`config.mk`:
```
export PLATFORM = asap7
export DESIGN_NAME = seq_restoring_divider
export DESIGN_NICKNAME = d
export VERILOG_FILES = /design/src/rtl/divider_pkg.sv /design/src/rtl/addsub_stage.sv /design/src/rtl/seq_restoring_divider.sv
export SDC_FILE = /design/constraint.sdc
export NUM_CORES = 1
export LEC_CHECK = 0
export ABC_AREA = 1
export BUFFER_PORTS_ARGS = -buffer_cell BUFx3_ASAP7_75t_R
export CAP_MARGIN = 5
export CORE_MARGIN = 1
export CORE_UTILIZATION = 40
export CORNER = BC
export DETAILED_ROUTE_END_ITERATION = 10
export SLEW_MARGIN = 0
export SYNTH_ARGS = -nofsm -noshare
export SYNTH_HDL_FRONTEND = slang
export SYNTH_SLANG_ARGS = --single-unit
```
`constraint.sdc`:
```
# times in ps, capacitances in fF
create_clock -name clk -period 190 [get_ports clk]
set_input_delay 9.5 -clock clk [delete_from_list [all_inputs] [get_ports clk]]
set_output_delay 9.5 -clock clk [all_outputs]
set_load 2 [all_outputs]
```
`src/rtl/divider_pkg.sv`:
```
// Purpose: shared types and helpers for the sequential restoring divider.
// Latency: n/a (declarations only).
// Backpressure: n/a (declarations only).
package divider_pkg;

    // Controller states: waiting for a request, iterating, presenting results.
    typedef enum logic [1:0] {
        IDLE = 2'd0,
        CALC = 2'd1,
        DONE = 2'd2
    } state_t;

    // Iteration counter width for a given operand width. The counter must be
    // able to hold values up to WIDTH.
    function automatic int cnt_w(input int width);
        return $clog2(width + 1);
    endfunction

endpackage

```
`src/rtl/addsub_stage.sv`:
```
// Purpose: W-bit ripple add/subtract; mode=1 computes a - b as a + ~b + 1.
// Latency: combinational, zero cycles.
// Backpressure: none; pure function of its inputs.
//
// Ports:
//   a, b  - operands
//   mode  - 0 = add, 1 = subtract
//   sum   - result (a+b or a-b, modulo 2^W)
//   cout  - carry out; in subtract mode 1 means no borrow (a >= b)
module addsub_stage #(
    parameter int W = 5
) (
    input  logic [W-1:0] a,
    input  logic [W-1:0] b,
    input  logic         mode,
    output logic [W-1:0] sum,
    output logic         cout
);

    logic [W:0]   carry;
    logic [W-1:0] b_eff;

    always_comb begin
        carry    = '0;
        sum      = '0;
        b_eff    = b ^ {W{mode}};
        carry[0] = mode;
        for (int i = 0; i < W; i++) begin
            sum[i]     = a[i] ^ b_eff[i] ^ carry[i];
            carry[i+1] = (a[i] & b_eff[i]) | (carry[i] & (a[i] ^ b_eff[i]));
        end
        cout = carry[W];
    end

endmodule

```
`src/rtl/seq_restoring_divider.sv`:
```
// Purpose: multi-cycle unsigned restoring divider, one quotient bit per cycle.
// Latency: done WIDTH+1 cycles after the start edge; 1 cycle for divide-by-zero.
// Backpressure: start is only sampled while not busy; start during CALC is dropped.
//
// Ports:
//   clk, rst_n            - clock (rising edge), async active-low reset
//   start                 - request, accepted in IDLE or in the DONE cycle
//   dividend, divisor     - operands, sampled with an accepted start
//   busy                  - high while iterating
//   done                  - one-cycle pulse, results valid in that cycle
//   quotient, remainder   - results, held until overwritten by the next result
//   div_by_zero           - qualifies the results; cleared on every accepted start
module seq_restoring_divider
    import divider_pkg::*;
#(
    parameter int WIDTH = 4
) (
    input  logic             clk,
    input  logic             rst_n,
    input  logic             start,
    input  logic [WIDTH-1:0] dividend,
    input  logic [WIDTH-1:0] divisor,
    output logic             busy,
    output logic             done,
    output logic [WIDTH-1:0] quotient,
    output logic [WIDTH-1:0] remainder,
    output logic             div_by_zero
);

    localparam int CNT_W = cnt_w(WIDTH);
    localparam logic [CNT_W-1:0] LAST_STEP = CNT_W'(WIDTH - 1);

    state_t           state;
    logic [CNT_W-1:0] cnt;
    logic [WIDTH:0]   r;      // partial remainder
    logic [WIDTH-1:0] q;      // working quotient, starts as the dividend
    logic [WIDTH-1:0] dvsr;   // latched divisor

    logic [WIDTH:0]   r_shift;
    logic [WIDTH:0]   diff;
    logic             no_borrow;
    logic [WIDTH:0]   r_next;
    logic [WIDTH-1:0] q_next;

    // The partial remainder never exceeds the divisor, so its top bit is
    // always zero after a step; it is kept only to mirror the datapath width.
    logic unused_r_msb;
    assign unused_r_msb = r[WIDTH];

    // One restoring step: shift the next dividend bit into r, trial-subtract.
    assign r_shift = {r[WIDTH-1:0], q[WIDTH-1]};

    addsub_stage #(
        .W (WIDTH + 1)
    ) u_sub (
        .a    (r_shift),
        .b    ({1'b0, dvsr}),
        .mode (1'b1),
        .sum  (diff),
        .cout (no_borrow)
    );

    assign r_next = no_borrow ? diff : r_shift;
    assign q_next = {q[WIDTH-2:0], no_borrow};

    always_ff @(posedge clk or negedge rst_n) begin
        if (!rst_n) begin
            state       <= IDLE;
            cnt         <= '0;
            r           <= '0;
            q           <= '0;
            dvsr        <= '0;
            busy        <= 1'b0;
            done        <= 1'b0;
            quotient    <= '0;
            remainder   <= '0;
            div_by_zero <= 1'b0;
        end else begin
            done <= 1'b0;
            case (state)
                // DONE shares the accept path so a start in the done cycle
                // relaunches without an idle gap.
                IDLE, DONE: begin
                    busy  <= 1'b0;
                    state <= IDLE;
                    if (start) begin
                        div_by_zero <= 1'b0;
                        if (divisor == '0) begin
                            state       <= DONE;
                            done        <= 1'b1;
                            quotient    <= '1;
                            remainder   <= dividend;
                            div_by_zero <= 1'b1;
                        end else begin
                            state <= CALC;
                            busy  <= 1'b1;
                            cnt   <= '0;
                            r     <= '0;
                            q     <= dividend;
                            dvsr  <= divisor;
                        end
                    end
                end
                CALC: begin
                    r   <= r_next;
                    q   <= q_next;
                    cnt <= cnt + CNT_W'(1);
                    if (cnt == LAST_STEP) begin
                        state     <= DONE;
                        busy      <= 1'b0;
                        done      <= 1'b1;
                        quotient  <= q_next;
                        remainder <= r_next[WIDTH-1:0];
                    end
                end
                default: begin
                    state <= IDLE;
                    busy  <= 1'b0;
                end
            endcase
        end
    end

endmodule
```
# ---- After elaboration in Yosys (flattened, before gate mapping)
# Index checks and enable logic that the tools add are counted.
dict set report op_classes {
  addsub 1
  n_eq_ne 7
  muxes 30
  n_bitwise 25
  reduce_logical 8
}
# operator n
set op_table {}
lappend op_table {{$mux W4} 11}
lappend op_table {{$pmux W4 S2} 4}
lappend op_table {{$and A1 B1 Y1} 9}
lappend op_table {{$ne A2 B2 Y1 const B} 4}
lappend op_table {{$xor A1 B1 Y1} 8}
lappend op_table {{$mux W1} 6}
lappend op_table {{$mux W2} 3}
lappend op_table {{$mux W3} 2}
lappend op_table {{$pmux W3 S2} 1}
lappend op_table {{$reduce_and A3 Y1} 2}
lappend op_table {{$not A4 Y5} 1}
lappend op_table {{$or A1 B1 Y1} 5}
lappend op_table {{$logic_not A4 Y1} 1}
lappend op_table {{$pmux W1 S2} 2}
lappend op_table {{$pmux W2 S2} 1}
lappend op_table {{$reduce_and A4 Y1} 1}
lappend op_table {{$add A3 B1 Y3 const B} 1}
lappend op_table {{$eq A3 B2 Y1 const B} 1}
lappend op_table {{$eq A2 B1 Y1 const B} 1}
lappend op_table {{$eq A2 B2 Y1 const B} 1}
lappend op_table {{$logic_not A2 Y1} 1}
lappend op_table {{$not A1 Y1} 2}
lappend op_table {{$reduce_and A2 Y1} 1}
lappend op_table {{$reduce_bool A2 Y1} 1}
lappend op_table {{$reduce_or A2 Y1} 1}
dict set report totals {
  ff_bits 28
  output_inout_bits 11
  word_cells 81
}

# ---- Depth between registers and ports, before layout
# Gate-level depths: netlist of run 1.
dict set report depth {
  ltp_word 14
  ltp_mapped 10
}

# ---- Modules after synthesis
# From an unflattened synthesis of run 1, not the netlist that was laid out.
dict set report unflattened {
  hier_cells 175
  hier_area_um2 24.319
}
# mod instances cells_per_inst area_per_inst_um2
set by_module_without_submodules {}
lappend by_module_without_submodules {seq_restoring_divider 1 155 22.089}
lappend by_module_without_submodules {addsub_stage 1 20 2.231}

# ---- Worst setup path before layout of run 1
# OpenSTA, ideal clock, no wires.
dict set report synth_timing {
  path_type {register -> register}
  start {register q[3]}
  end {register r[1]}
  t_arrival_ps 212.7
  required_ps 183.6
  path_slack_ps -29.1
  path_stages_with_launch 11
  n_path_buf 0
  synth_period_minus_slack_ps 219.1
  cell_sequence {DFFASRHQNx1 > INVx1 > NOR2x1 > FAx1 > INVx1 > FAx1 > INVx1 > OAI21x1 > NOR2x1 > OAI21x1 > OAI21x1}
}
dict set report synth_between {
  elab_chain_cells 12
  word_cells_on_any_way 14
}
# element line_no
set synth_lines {}
lappend synth_lines {{from (decl)} seq_restoring_divider.sv:36} ;# logic [WIDTH-1:0] q;
lappend synth_lines {{from (signal assigned)} seq_restoring_divider.sv:99} ;# q <= dividend;
lappend synth_lines {{from (signal assigned)} seq_restoring_divider.sv:106} ;# q <= q_next;
lappend synth_lines {{$and A1 B1 Y1 / $xor A1 B1 Y1 (equally long branches)} addsub_stage.sv:30} ;# carry[i+1] = (a[i] & b_eff[i]) | (carry[i] & (a[i] ^ b_eff[i]));
lappend synth_lines {{$or A1 B1 Y1 *} addsub_stage.sv:30}
lappend synth_lines {{$and A1 B1 Y1} addsub_stage.sv:30}
lappend synth_lines {{$or A1 B1 Y1} addsub_stage.sv:30}
lappend synth_lines {{$and A1 B1 Y1} addsub_stage.sv:30}
lappend synth_lines {{$or A1 B1 Y1} addsub_stage.sv:30}
lappend synth_lines {{$and A1 B1 Y1} addsub_stage.sv:30}
lappend synth_lines {{$or A1 B1 Y1} addsub_stage.sv:30}
lappend synth_lines {{$and A1 B1 Y1} addsub_stage.sv:30}
lappend synth_lines {{$or A1 B1 Y1} addsub_stage.sv:30}
lappend synth_lines {{$mux W4 *} seq_restoring_divider.sv:63} ;# assign r_next = no_borrow ? diff : r_shift;
lappend synth_lines {{$pmux W4 S2 *} seq_restoring_divider.sv:80} ;# case (state)
lappend synth_lines {{to (signal assigned)} seq_restoring_divider.sv:105} ;# r <= r_next;
lappend synth_lines {{to (decl)} seq_restoring_divider.sv:35} ;# logic [WIDTH:0] r;
# Every way passes the cells marked *; elsewhere a longest branch is shown, timed or not.
# A chain may end at the register's enable or synchronous reset.

# ---- Worst setup path after layout of run 1
# Ends and elaborated chain as after synthesis.

==> flow_summary.json, run 1 <==
{
  "maxSlewViolCount": 0,
  "cp-start-kind": "flip-flop",
  "finalPower_mw": 1.427,
  "wirelength_microns": 368,
  "critPathCapture": "r[1]$_DFFE_PN0P_",
  "cts_sinks": 27,
  "die-area_sq_um": 87.55,
  "gp_congestion": 0.5094,
  "r2r_start": "q[3]$_DFFE_PN0P_",
  "m4WireLength_microns": 25,
  "antenna_left": 0,
  "fin_nets": 241,
  "syn_area_sq_um": 21.65,
  "synth_top_cell_area_share_pct": 47.27,
  "rsz0062_at_grt": "true",
  "cp_max_fo": 5,
  "arrival_ps": 243,
  "htreeDepth": 1,
  "synthTopCellsByArea": "DFFASRHQNx1, OAI21x1, NOR2x1",
  "yosysTopAreaCell": "DFFASRHQNx1",
  "outcome": "finished with violations",
  "drtPass1Iterations": 2,
  "fin_util_pct": 55.41,
  "ff2ff_path_depth": 10,
  "grt_overflow": 0,
  "ys_async_sr_fraction_pct": 100.0,
  "fp.dieW_microns": 9.357,
  "ys_ff_latch": 27,
  "required_ps": 228,
  "slew_headroom_pct": 73.01,
  "r2r_slack_ps": -15,
  "finalCritPeriodShare_pct": 107.9,
  "drv_cap": 0,
  "grt_pass1_wl_microns": 629,
  "avgSynthCellArea_sq_um": 0.1434,
  "critPathCaptureType": "flip-flop",
  "ir_worst_vdd_mv": 7.612,
  "io_pins": 22,
  "worst_slew_pin_slew_ps": 86.38,
  "drive_gt1_share_pct": 32.60,
  "dp_hpwl_microns": 289.3,
  "setup_ws_ps": -14.98,
  "fmax_mhz": 4879,
  "grt_usage_pct": 5.543,
  "row_count": 26,
  "place_ws_ps": -10.84,
  "syn2layout_area_growth_pct": 30.98,
  "synthDistinctLibCells": 24,
  "cts_buffers": 3,
  "final_area_sq_um": 28.36,
  "min_period_ps": 205.0,
  "wl_m3_microns": 179,
  "routedWlPerCell_microns": 1.319,
  "worstHoldPathType": "input port to flip-flop",
  "dieHeight_microns": 9.357,
  "via_per_inst": 5.294,
  "failed_checks": "setup timing",
  "tritoncts": "done",
  "vias": 1477,
  "postCtsSetupBuffers": 0,
  "leakagePower_nw": 12.94,
  "p_per_area_nw_per_um2": 50330,
  "drtIter0Drc": 19,
  "ys_warn_count": 1,
  "m2_length_microns": 153,
  "diodes": 0,
  "crit_start": "q[3]$_DFFE_PN0P_",
  "synth_seq_area_share_pct": 47.27,
  "synthCells": 151,
  "ys.flop_type": "DFFASRHQNx1",
  "root_buffer": "BUFx2",
  "port_buffers": 21,
  "clk_pin_slew_worst_paths_ps": 34,
  "core-area_sq_um": 51.18,
  "clk_path_buf_depth": 2,
  "reg2reg_to": "r[1]$_DFFE_PN0P_",
  "placed_area_sq_um": 26.89,
  "hold_depth": 4,
  "initial_utilization_pct": 42.31,
  "grt_start_max_net_pins": 28,
  "clk_latency_ps": 39,
  "clock_skew_ps": 4.644,
  "hold_viol": 0,
  "grt_pass1_vias": 1389,
  "criticalPathCategory": "flip-flop to flip-flop",
  "drcViolationCount": 0,
  "setup_viol": 10
}
sequential cells by signal, indices dropped and copies added, names as in the netlist:
| register | cells |
|---|---|
| dvsr | 4 |
| q | 4 |
| quotient | 4 |
| r | 4 |
| remainder | 4 |
| cnt | 3 |
| state | 2 |
| div_by_zero | 1 |
| done | 1 |
metal layers:
| metal | up-vias | part of all wire [%] | global-route usage [%] |
|---|---|---|---|
| M7 | - | 0 | 0 |
| M6 | 0 | 0 | 0 |
| M5 | 0 | 2.4 | 1.664 |
| M4 | 10 | 6.8 | 1.735 |
| M3 | 54 | 49 | 10.84 |
| M2 | 816 | 42 | 12.79 |
| M1 | 597 | - | - |
metrics by stage:
stage | instances | hold WS (ps) | TNS (ps)
final | 279 | 2.064 | -126.2
after global routing | 279 | 0.5522 | -210.4
after CTS | 278 | 0.5187 | -137.3
after floorplan | 177 | -7.404 | -213.5
after detailed placement | 259 | 17.83 | -78.40
after global placement | 259 | 17.15 | -45.71
layout by cell type (no fill, tap or decap):
cell type and instances:
AND2x2 8, AND3x1 2, AND4x1 1, AO21x1 8, AO21x2 3, AOI21x1 11, AOI22x1 1, BUFx2 19
BUFx3 33, DFFASRHQNx1 27, FAx1 2, INVx1 26, INVx2 2, INVx4 1, NAND2x1 6, NAND2x2 2
NOR2x1 20, NOR2x2 1, OA21x2 3, OAI21x1 19, OAI22x1 3, TIEHIx1 27, XNOR2x2 1, XOR2x2 1
power breakdown:
part / internal [mW] / leakage, nW / total (mW) / switching [mW]
clock network: 0.0256 / 0.196 / 0.0952 / 0.0696
registers: 0.356 / 3.10 / 0.433 / 0.0766
logic: 0.392 / 9.64 / 0.899 / 0.507
total: 0.774 / 12.9 / 1.43 / 0.654
area by class of cell:
cell class	count	area [sq um]
fill	283	22.82
sequential	27	10.24
multi-input combinational	92	9.812
timing repair buffer	49	4.053
tap	52	1.516
inverter	28	1.254
tie	27	1.181
clock buffer	3	0.2187
clock inverter	1	0.08748
worst min-delay path by stage:
stage	slack [ps]	to	startpoint
CTS	0.5	cnt[0]$_DFFE_PN0P_	rst_n
detailed placement	18	cnt[2]$_DFFE_PN0P_	rst_n
global route	0.6	dvsr[3]$_DFFE_PN0P_	divisor[3]
global placement	17	cnt[2]$_DFFE_PN0P_	rst_n
floorplan	-7	cnt[0]$_DFFE_PN0P_	rst_n
finish	2	dvsr[2]$_DFFE_PN0P_	divisor[2]
kinds of logic after synthesis:
logic type                 after synthesis  synth area share (%)
xor gates and xnor gates                 2                 1.481
AOI/OAI and AO/OA                       48                 24.92
other                                    1                0.2020
adders and majority gates                2                 1.886
buffers and inverters                   31                 7.205
DFF                                     27                 47.27
and+or+nand+nor                         40                 17.04
cell usage after synthesis, drive strengths merged, types with 2 or more instances:
library cell,n
AND2,8
AO21,11
AND3,2
OAI22,3
NAND2,8
INV,28
BUF,3
OA21,3
NOR2,21
AOI21,11
DFFASRHQN,27
OAI21,19
FA,2
repair_timing:
item,4_1_cts,5_1_grt
hold buffers,15,1
gates resized for setup,0,0
pin swaps,3,4
hold endpoints to repair,38,2
endpoints found under the setup margin,10,10
worst max-delay path, cell delays in order, from the launching register on:
cell and delay (ps):
DFFASRHQNx1 48, INVx1 13, NOR2x1 12, FAx1 18, INVx1 12, FAx1 21
INVx1 15, OAI21x1 25, NOR2x1 14, OAI21x1 17, OAI21x1 10
(Power assumes the default switching activity.)
==> run 2, diff against run 1 <==
PLACE_DENSITY = 0.74   (was not set)
==> run 2 against run 1 <==
  * The flow still finishes with violations (setup timing)
  * First-iteration DRC count rose by 47%
  * Clock skew fell by 0.73 ps
  * Global-route usage barely moved
  * Sequential cell count did not move
==> flow_summary.json, run 2 (synthesis results as in run 1) <==
{
  "outcome": "finished with violations",
  "failed_checks": "setup timing",
  "criticalPathCategory": "flip-flop to flip-flop",
  "place_ws_ps": -8.753,
  "drcViolationCount": 0,
  "m2_length_microns": 148,
  "top_layer": "M5",
  "cp_max_fo": 5,
  "place_inst": 259,
  "setup_viol": 10,
  "drv_cap": 0,
  "cts_buffers": 3,
  "cts_sinks": 27,
  "worstHoldPathType": "input port to flip-flop",
  "grt_pass1_wl_microns": 625,
  "min_from": "divisor[3]",
  "die-area_sq_um": 87.55,
  "setup_ws_ps": -12.36,
  "leakagePower_nw": 13.18,
  "finalPower_mw": 1.457,
  "cp-start-kind": "flip-flop",
  "placed_area_sq_um": 26.89,
  "fmax_mhz": 4942,
  "grt_overflow": 0,
  "syn2layout_area_growth_pct": 32.06,
  "required_ps": 225,
  "wirelength_microns": 356,
  "routedWlPerCell_microns": 1.271,
  "seq_area_sq_um": 10.24,
  "hold_viol": 0,
  "maxSlewViolCount": 0,
  "layout_common_cells": "BUFx3, DFFASRHQNx1, TIEHIx1, INVx1, NOR2x1",
  "n_fill_cell": 283,
  "ir_worst_vdd_mv": 9.200,
  "fin_nets": 242,
  "initial_utilization_pct": 42.31,
  "grt_pass1_vias": 1428,
  "clk_pin_slew_worst_paths_ps": 33,
  "htreeDepth": 1,
  "drtIter0Drc": 28,
  "slew_headroom_pct": 70.78,
  "row_count": 26,
  "hold_depth": 4,
  "gp_congestion": 0.4921,
  "clock_skew_ps": 3.912,
  "cts_resized": 0,
  "vias": 1448,
  "min_period_ps": 202.4,
  "arrival_ps": 238,
  "wl_m3_microns": 169,
  "antenna_left": 0,
  "ff2ff_path_depth": 10,
  "via_per_inst": 5.171,
  "fp.dieW_microns": 9.357,
  "rsz0062_at_grt": "true",
  "finalCritPeriodShare_pct": 106.5,
  "dieHeight_microns": 9.357,
  "drtPass1Iterations": 2,
  "clk_path_buf_depth": 2,
  "min_to": "dvsr[3]$_DFFE_PN0P_",
  "diodes": 0,
  "tns_ps": -91.82,
  "drive_gt1_share_pct": 32.89,
  "io_pins": 22,
  "p_per_area_nw_per_um2": 50950,
  "r2r_slack_ps": -12,
  "critPathCaptureType": "flip-flop",
  "core-area_sq_um": 51.18,
  "grt_usage_pct": 5.535,
  "root_buffer": "BUFx2",
  "port_buffers": 21,
  "final_cells": 280,
  "dp_hpwl_microns": 273.4,
  "reg2reg_to": "r[0]$_DFFE_PN0P_",
  "final_area_sq_um": 28.59,
  "worst_slew_pin_slew_ps": 93.49,
  "final_common_cell": "BUFx3",
  "grt_start_max_net_pins": 28,
  "tritoncts": "done",
  "clk_latency_ps": 38,
  "m4WireLength_microns": 29,
  "multi_input_area_sq_um": 9.812,
  "r2r_start": "q[3]$_DFFE_PN0P_"
}
run 2: cell types whose count changed in the layout (fill, tap and decap cells not counted):
cell,before,now
BUFx3,33,34
BUFx12,0,1
INVx4,1,0
run 2: worst max-delay path by stage:
stage / from / endpoint / slack, ps / depth (start not counted)
6_report: q[3]$_DFFE_PN0P_ / r[0]$_DFFE_PN0P_ / -12 / 10
5_1_grt: q[3]$_DFFE_PN0P_ / remainder[0]$_DFFE_PN0P_ / -24 / 10
4_1_cts: q[3]$_DFFE_PN0P_ / remainder[0]$_DFFE_PN0P_ / -14 / 10
3_5_place_dp: q[3]$_DFFE_PN0P_ / r[1]$_DFFE_PN0P_ / -9 / 10
3_3_place_gp: q[3]$_DFFE_PN0P_ / r[0]$_DFFE_PN0P_ / -7 / 10
2_1_floorplan: q[3]$_DFFE_PN0P_ / r[1]$_DFFE_PN0P_ / -27 / 10
run 2: metrics by stage:
step	hold WS (ps)	util, %
after global routing	2.062	55.87
final	2.773	55.87
after detailed placement	16.72	52.54
after CTS	1.450	55.73
after floorplan	-7.404	-
after global placement	17.14	52.54
run 2: metal layers:
metal	GRT usage, %	vias to the layer above
M5	1.958	0
M6	0	0
M3	10.44	54
M1	-	599
M4	1.641	9
M7	0	-
M2	13.06	786
run 2: worst max-delay path, stage by stage (launching register included):
cell and delay, ps:
DFFASRHQNx1 47, INVx1 12, NOR2x1 11, FAx1 17, INVx1 12, FAx1 21, INVx1 14, OAI21x1 25
NOR2x1 13, OAI21x1 15, OAI21x1 10
run 2: cell type report:
| type | count | share of cell area (%) |
|---|---|---|
| clock buffers | 4 | 1.581 |
| tie cells | 27 | 4.131 |
| inverters | 28 | 4.386 |
| well taps | 52 | 5.303 |
| repair buffers | 50 | 14.48 |
| flip-flops and latches | 27 | 35.80 |
| multi-input cells | 92 | 34.32 |
run 2: timing repair:
action	4_1_cts	5_1_grt
hold endpoints to repair	38	1
setup buffers	1	0
hold buffers	15	1
setup endpoints to repair	10	10
pin swaps	2	1
run 2: report_power, final:
part / total (mW) / internal [mW] / switching (mW)
Combinational: 0.902 / 0.397 / 0.506
Clock: 0.123 / 0.0576 / 0.0652
Sequential: 0.431 / 0.356 / 0.0752
==> run 3, diff against run 2 <==
==> constraint.sdc (replaced) <==
# times in ps, capacitances in fF
create_clock -name clk -period 190 [get_ports clk]
set_input_delay 28.5 -clock clk [delete_from_list [all_inputs] [get_ports clk]]
set_output_delay 28.5 -clock clk [all_outputs]
set_load 2 [all_outputs]
==> run 3 against run 2 <==
  * Critical path depth is the same
  * Design area shrank 3.3%
  * The run still ends with setup timing unresolved
  * Global-route usage shrank 0.19 points
  * Worst hold slack lost 1.5 ps
  * Die area is the same
  * Combinational power shrank 0.9%
==> flow_summary.json, run 3 (synthesis results as in run 1) <==
{
  "tritoncts": "done",
  "dieHeight_microns": 9.357,
  "final_cells": 267,
  "io_pins": 22,
  "required_ps": 215,
  "drtIter0Drc": 13,
  "grt_overflow": 0,
  "criticalPathCategory": "flip-flop to flip-flop",
  "clock_skew_ps": 4.050,
  "crit_chain": "INVx1, NOR2x1, FAx1, INVx1, FAx1, BUFx3, OAI21x1, AOI21x1, OAI21x1, AOI21x1",
  "clk_pin_slew_worst_paths_ps": 34,
  "internal-power_mw": 0.8044,
  "fin_nets": 229,
  "grt_pass1_vias": 1377,
  "seqPwrFrac_pct": 29.8,
  "grt_usage_pct": 5.345,
  "setup_ws_ps": -12.02,
  "antenna_left": 0,
  "ir_worst_vdd_mv": 9.163,
  "port_buffers": 21,
  "outcome": "finished with violations",
  "maxSlewViolCount": 0,
  "drive_gt1_share_pct": 28.84,
  "critPathBufInv": 3,
  "crit_start": "q[3]$_DFFE_PN0P_",
  "wirelength_microns": 345,
  "cp-start-kind": "flip-flop",
  "fmax_mhz": 4950,
  "gp_congestion": 0.4921,
  "dp_hpwl_microns": 273.4,
  "grt_start_max_net_pins": 28,
  "hold_viol": 0,
  "syn2layout_area_growth_pct": 27.68,
  "drcViolationCount": 0,
  "arrival_ps": 227,
  "finalPower_mw": 1.448,
  "setup_viol": 10,
  "rsz0062_at_grt": "true",
  "final_common_cell": "BUFx3",
  "p_switching_mw": 0.6437,
  "finalCritPeriodShare_pct": 106.3,
  "worst_slew_pin_slew_ps": 59.90,
  "die-area_sq_um": 87.55,
  "diodes": 0,
  "sw_frac_of_total_pct": 44.45,
  "routedWlPerCell_microns": 1.292,
  "via_per_inst": 5.225,
  "grt_pass1_wl_microns": 601,
  "place_ws_ps": -8.753,
  "row_count": 26,
  "slew_headroom_pct": 81.28,
  "worstHoldPathType": "input port to async pin",
  "drv_cap": 0,
  "cp_top_family": "compound AO/OA/AOI/OAI gates",
  "fp.dieW_microns": 9.357,
  "power_frac_comb_pct": 61.7,
  "final_area_sq_um": 27.64,
  "htreeDepth": 1,
  "leakagePower_nw": 12.60,
  "critPathCaptureType": "flip-flop",
  "drtPass1Iterations": 2,
  "fin_util_pct": 54.02,
  "layout_common_cells": "BUFx3, DFFASRHQNx1, TIEHIx1, INVx1, NOR2x1",
  "r2r_start": "q[3]$_DFFE_PN0P_",
  "slowest_stage": "DFFASRHQNx1",
  "clk_path_buf_depth": 2,
  "min_period_ps": 202.0,
  "failed_checks": "setup timing",
  "root_buffer": "BUFx2",
  "clk_latency_ps": 38,
  "p_per_area_nw_per_um2": 52390,
  "vias": 1395,
  "p_clk_share_pct": 8.5,
  "cts_sinks": 27,
  "initial_utilization_pct": 42.31,
  "core-area_sq_um": 51.18,
  "max_stage_delay_ps": 47,
  "cp_max_fo": 3,
  "place_inst": 259,
  "cts_buffers": 3,
  "placed_area_sq_um": 26.89,
  "cts_resized": 0
}
run 3: power groups by stage:
| stage | clock network (mW) | registers [mW] | logic, mW |
|---|---|---|---|
| floorplan | 0 | 0.443 | 0.692 |
| global placement | 0 | 0.438 | 0.886 |
| detailed placement | 0 | 0.440 | 0.892 |
| CTS | 0.124 | 0.432 | 0.903 |
| global route | 0.128 | 0.439 | 0.941 |
| finish | 0.123 | 0.431 | 0.894 |
run 3: worst paths after layout:
| path | endpoint | slack, ps | cells after the start |
|---|---|---|---|
| max in group asynchronous | dvsr[3]$_DFFE_PN0P_ | 170 | 2 |
| hold reg to reg | quotient[3]$_DFFE_PN0P_ | 39 | 1 |
| setup reg to reg | remainder[0]$_DFFE_PN0P_ | -12 | 10 |
| min in group clk | state[1]$_DFFE_PN0P_ | 4 | 3 |
| hold / removal | done$_DFF_PN0_ | 1 | 2 |
| setup / recovery | remainder[0]$_DFFE_PN0P_ | -12 | 10 |
run 3: stage by stage:
stage	hold WS [ps]	setup TNS, ps
2_1_floorplan	11.60	-213.5
3_3_place_gp	36.14	-42.82
3_5_place_dp	35.72	-61.08
4_1_cts	2.370	-108.7
5_1_grt	1.811	-204.4
6_report	1.261	-89.61
run 3: worst reg2reg max path, stage delays in order (launching register included):
cell and delay [ps]:
DFFASRHQNx1 47, INVx1 13, NOR2x1 11, FAx1 17, INVx1 12, FAx1 21
BUFx3 20, OAI21x1 13, AOI21x1 13, OAI21x1 12, AOI21x1 11
run 3: metal layers:
metal  routed length [microns]  GRT usage (%)  up-vias
M1                           -              -      573
M2                         145          12.71      762
M3                         162          9.899       51
M4                          28          1.641        9
M5                           9          1.958        0
M6                           0              0        0
M7                           0              0        -
run 3: cell type report:
class | instances | area (sq um)
clock buffers | 4 | 0.4520
fillers | 283 | 23.53
inverters | 28 | 1.254
multi-input cells | 92 | 9.812
flip-flops and latches | 27 | 10.24
well taps | 52 | 1.516
tie cells | 27 | 1.181
repair buffers | 37 | 3.193
run 3: what timing repair did:
action	4_1_cts	5_1_grt
hold buffers	3	0
setup buffers	1	0
pin swaps	2	1
gates cloned	0	0
endpoints found under the setup margin	10	10
hold endpoints to repair	29	0
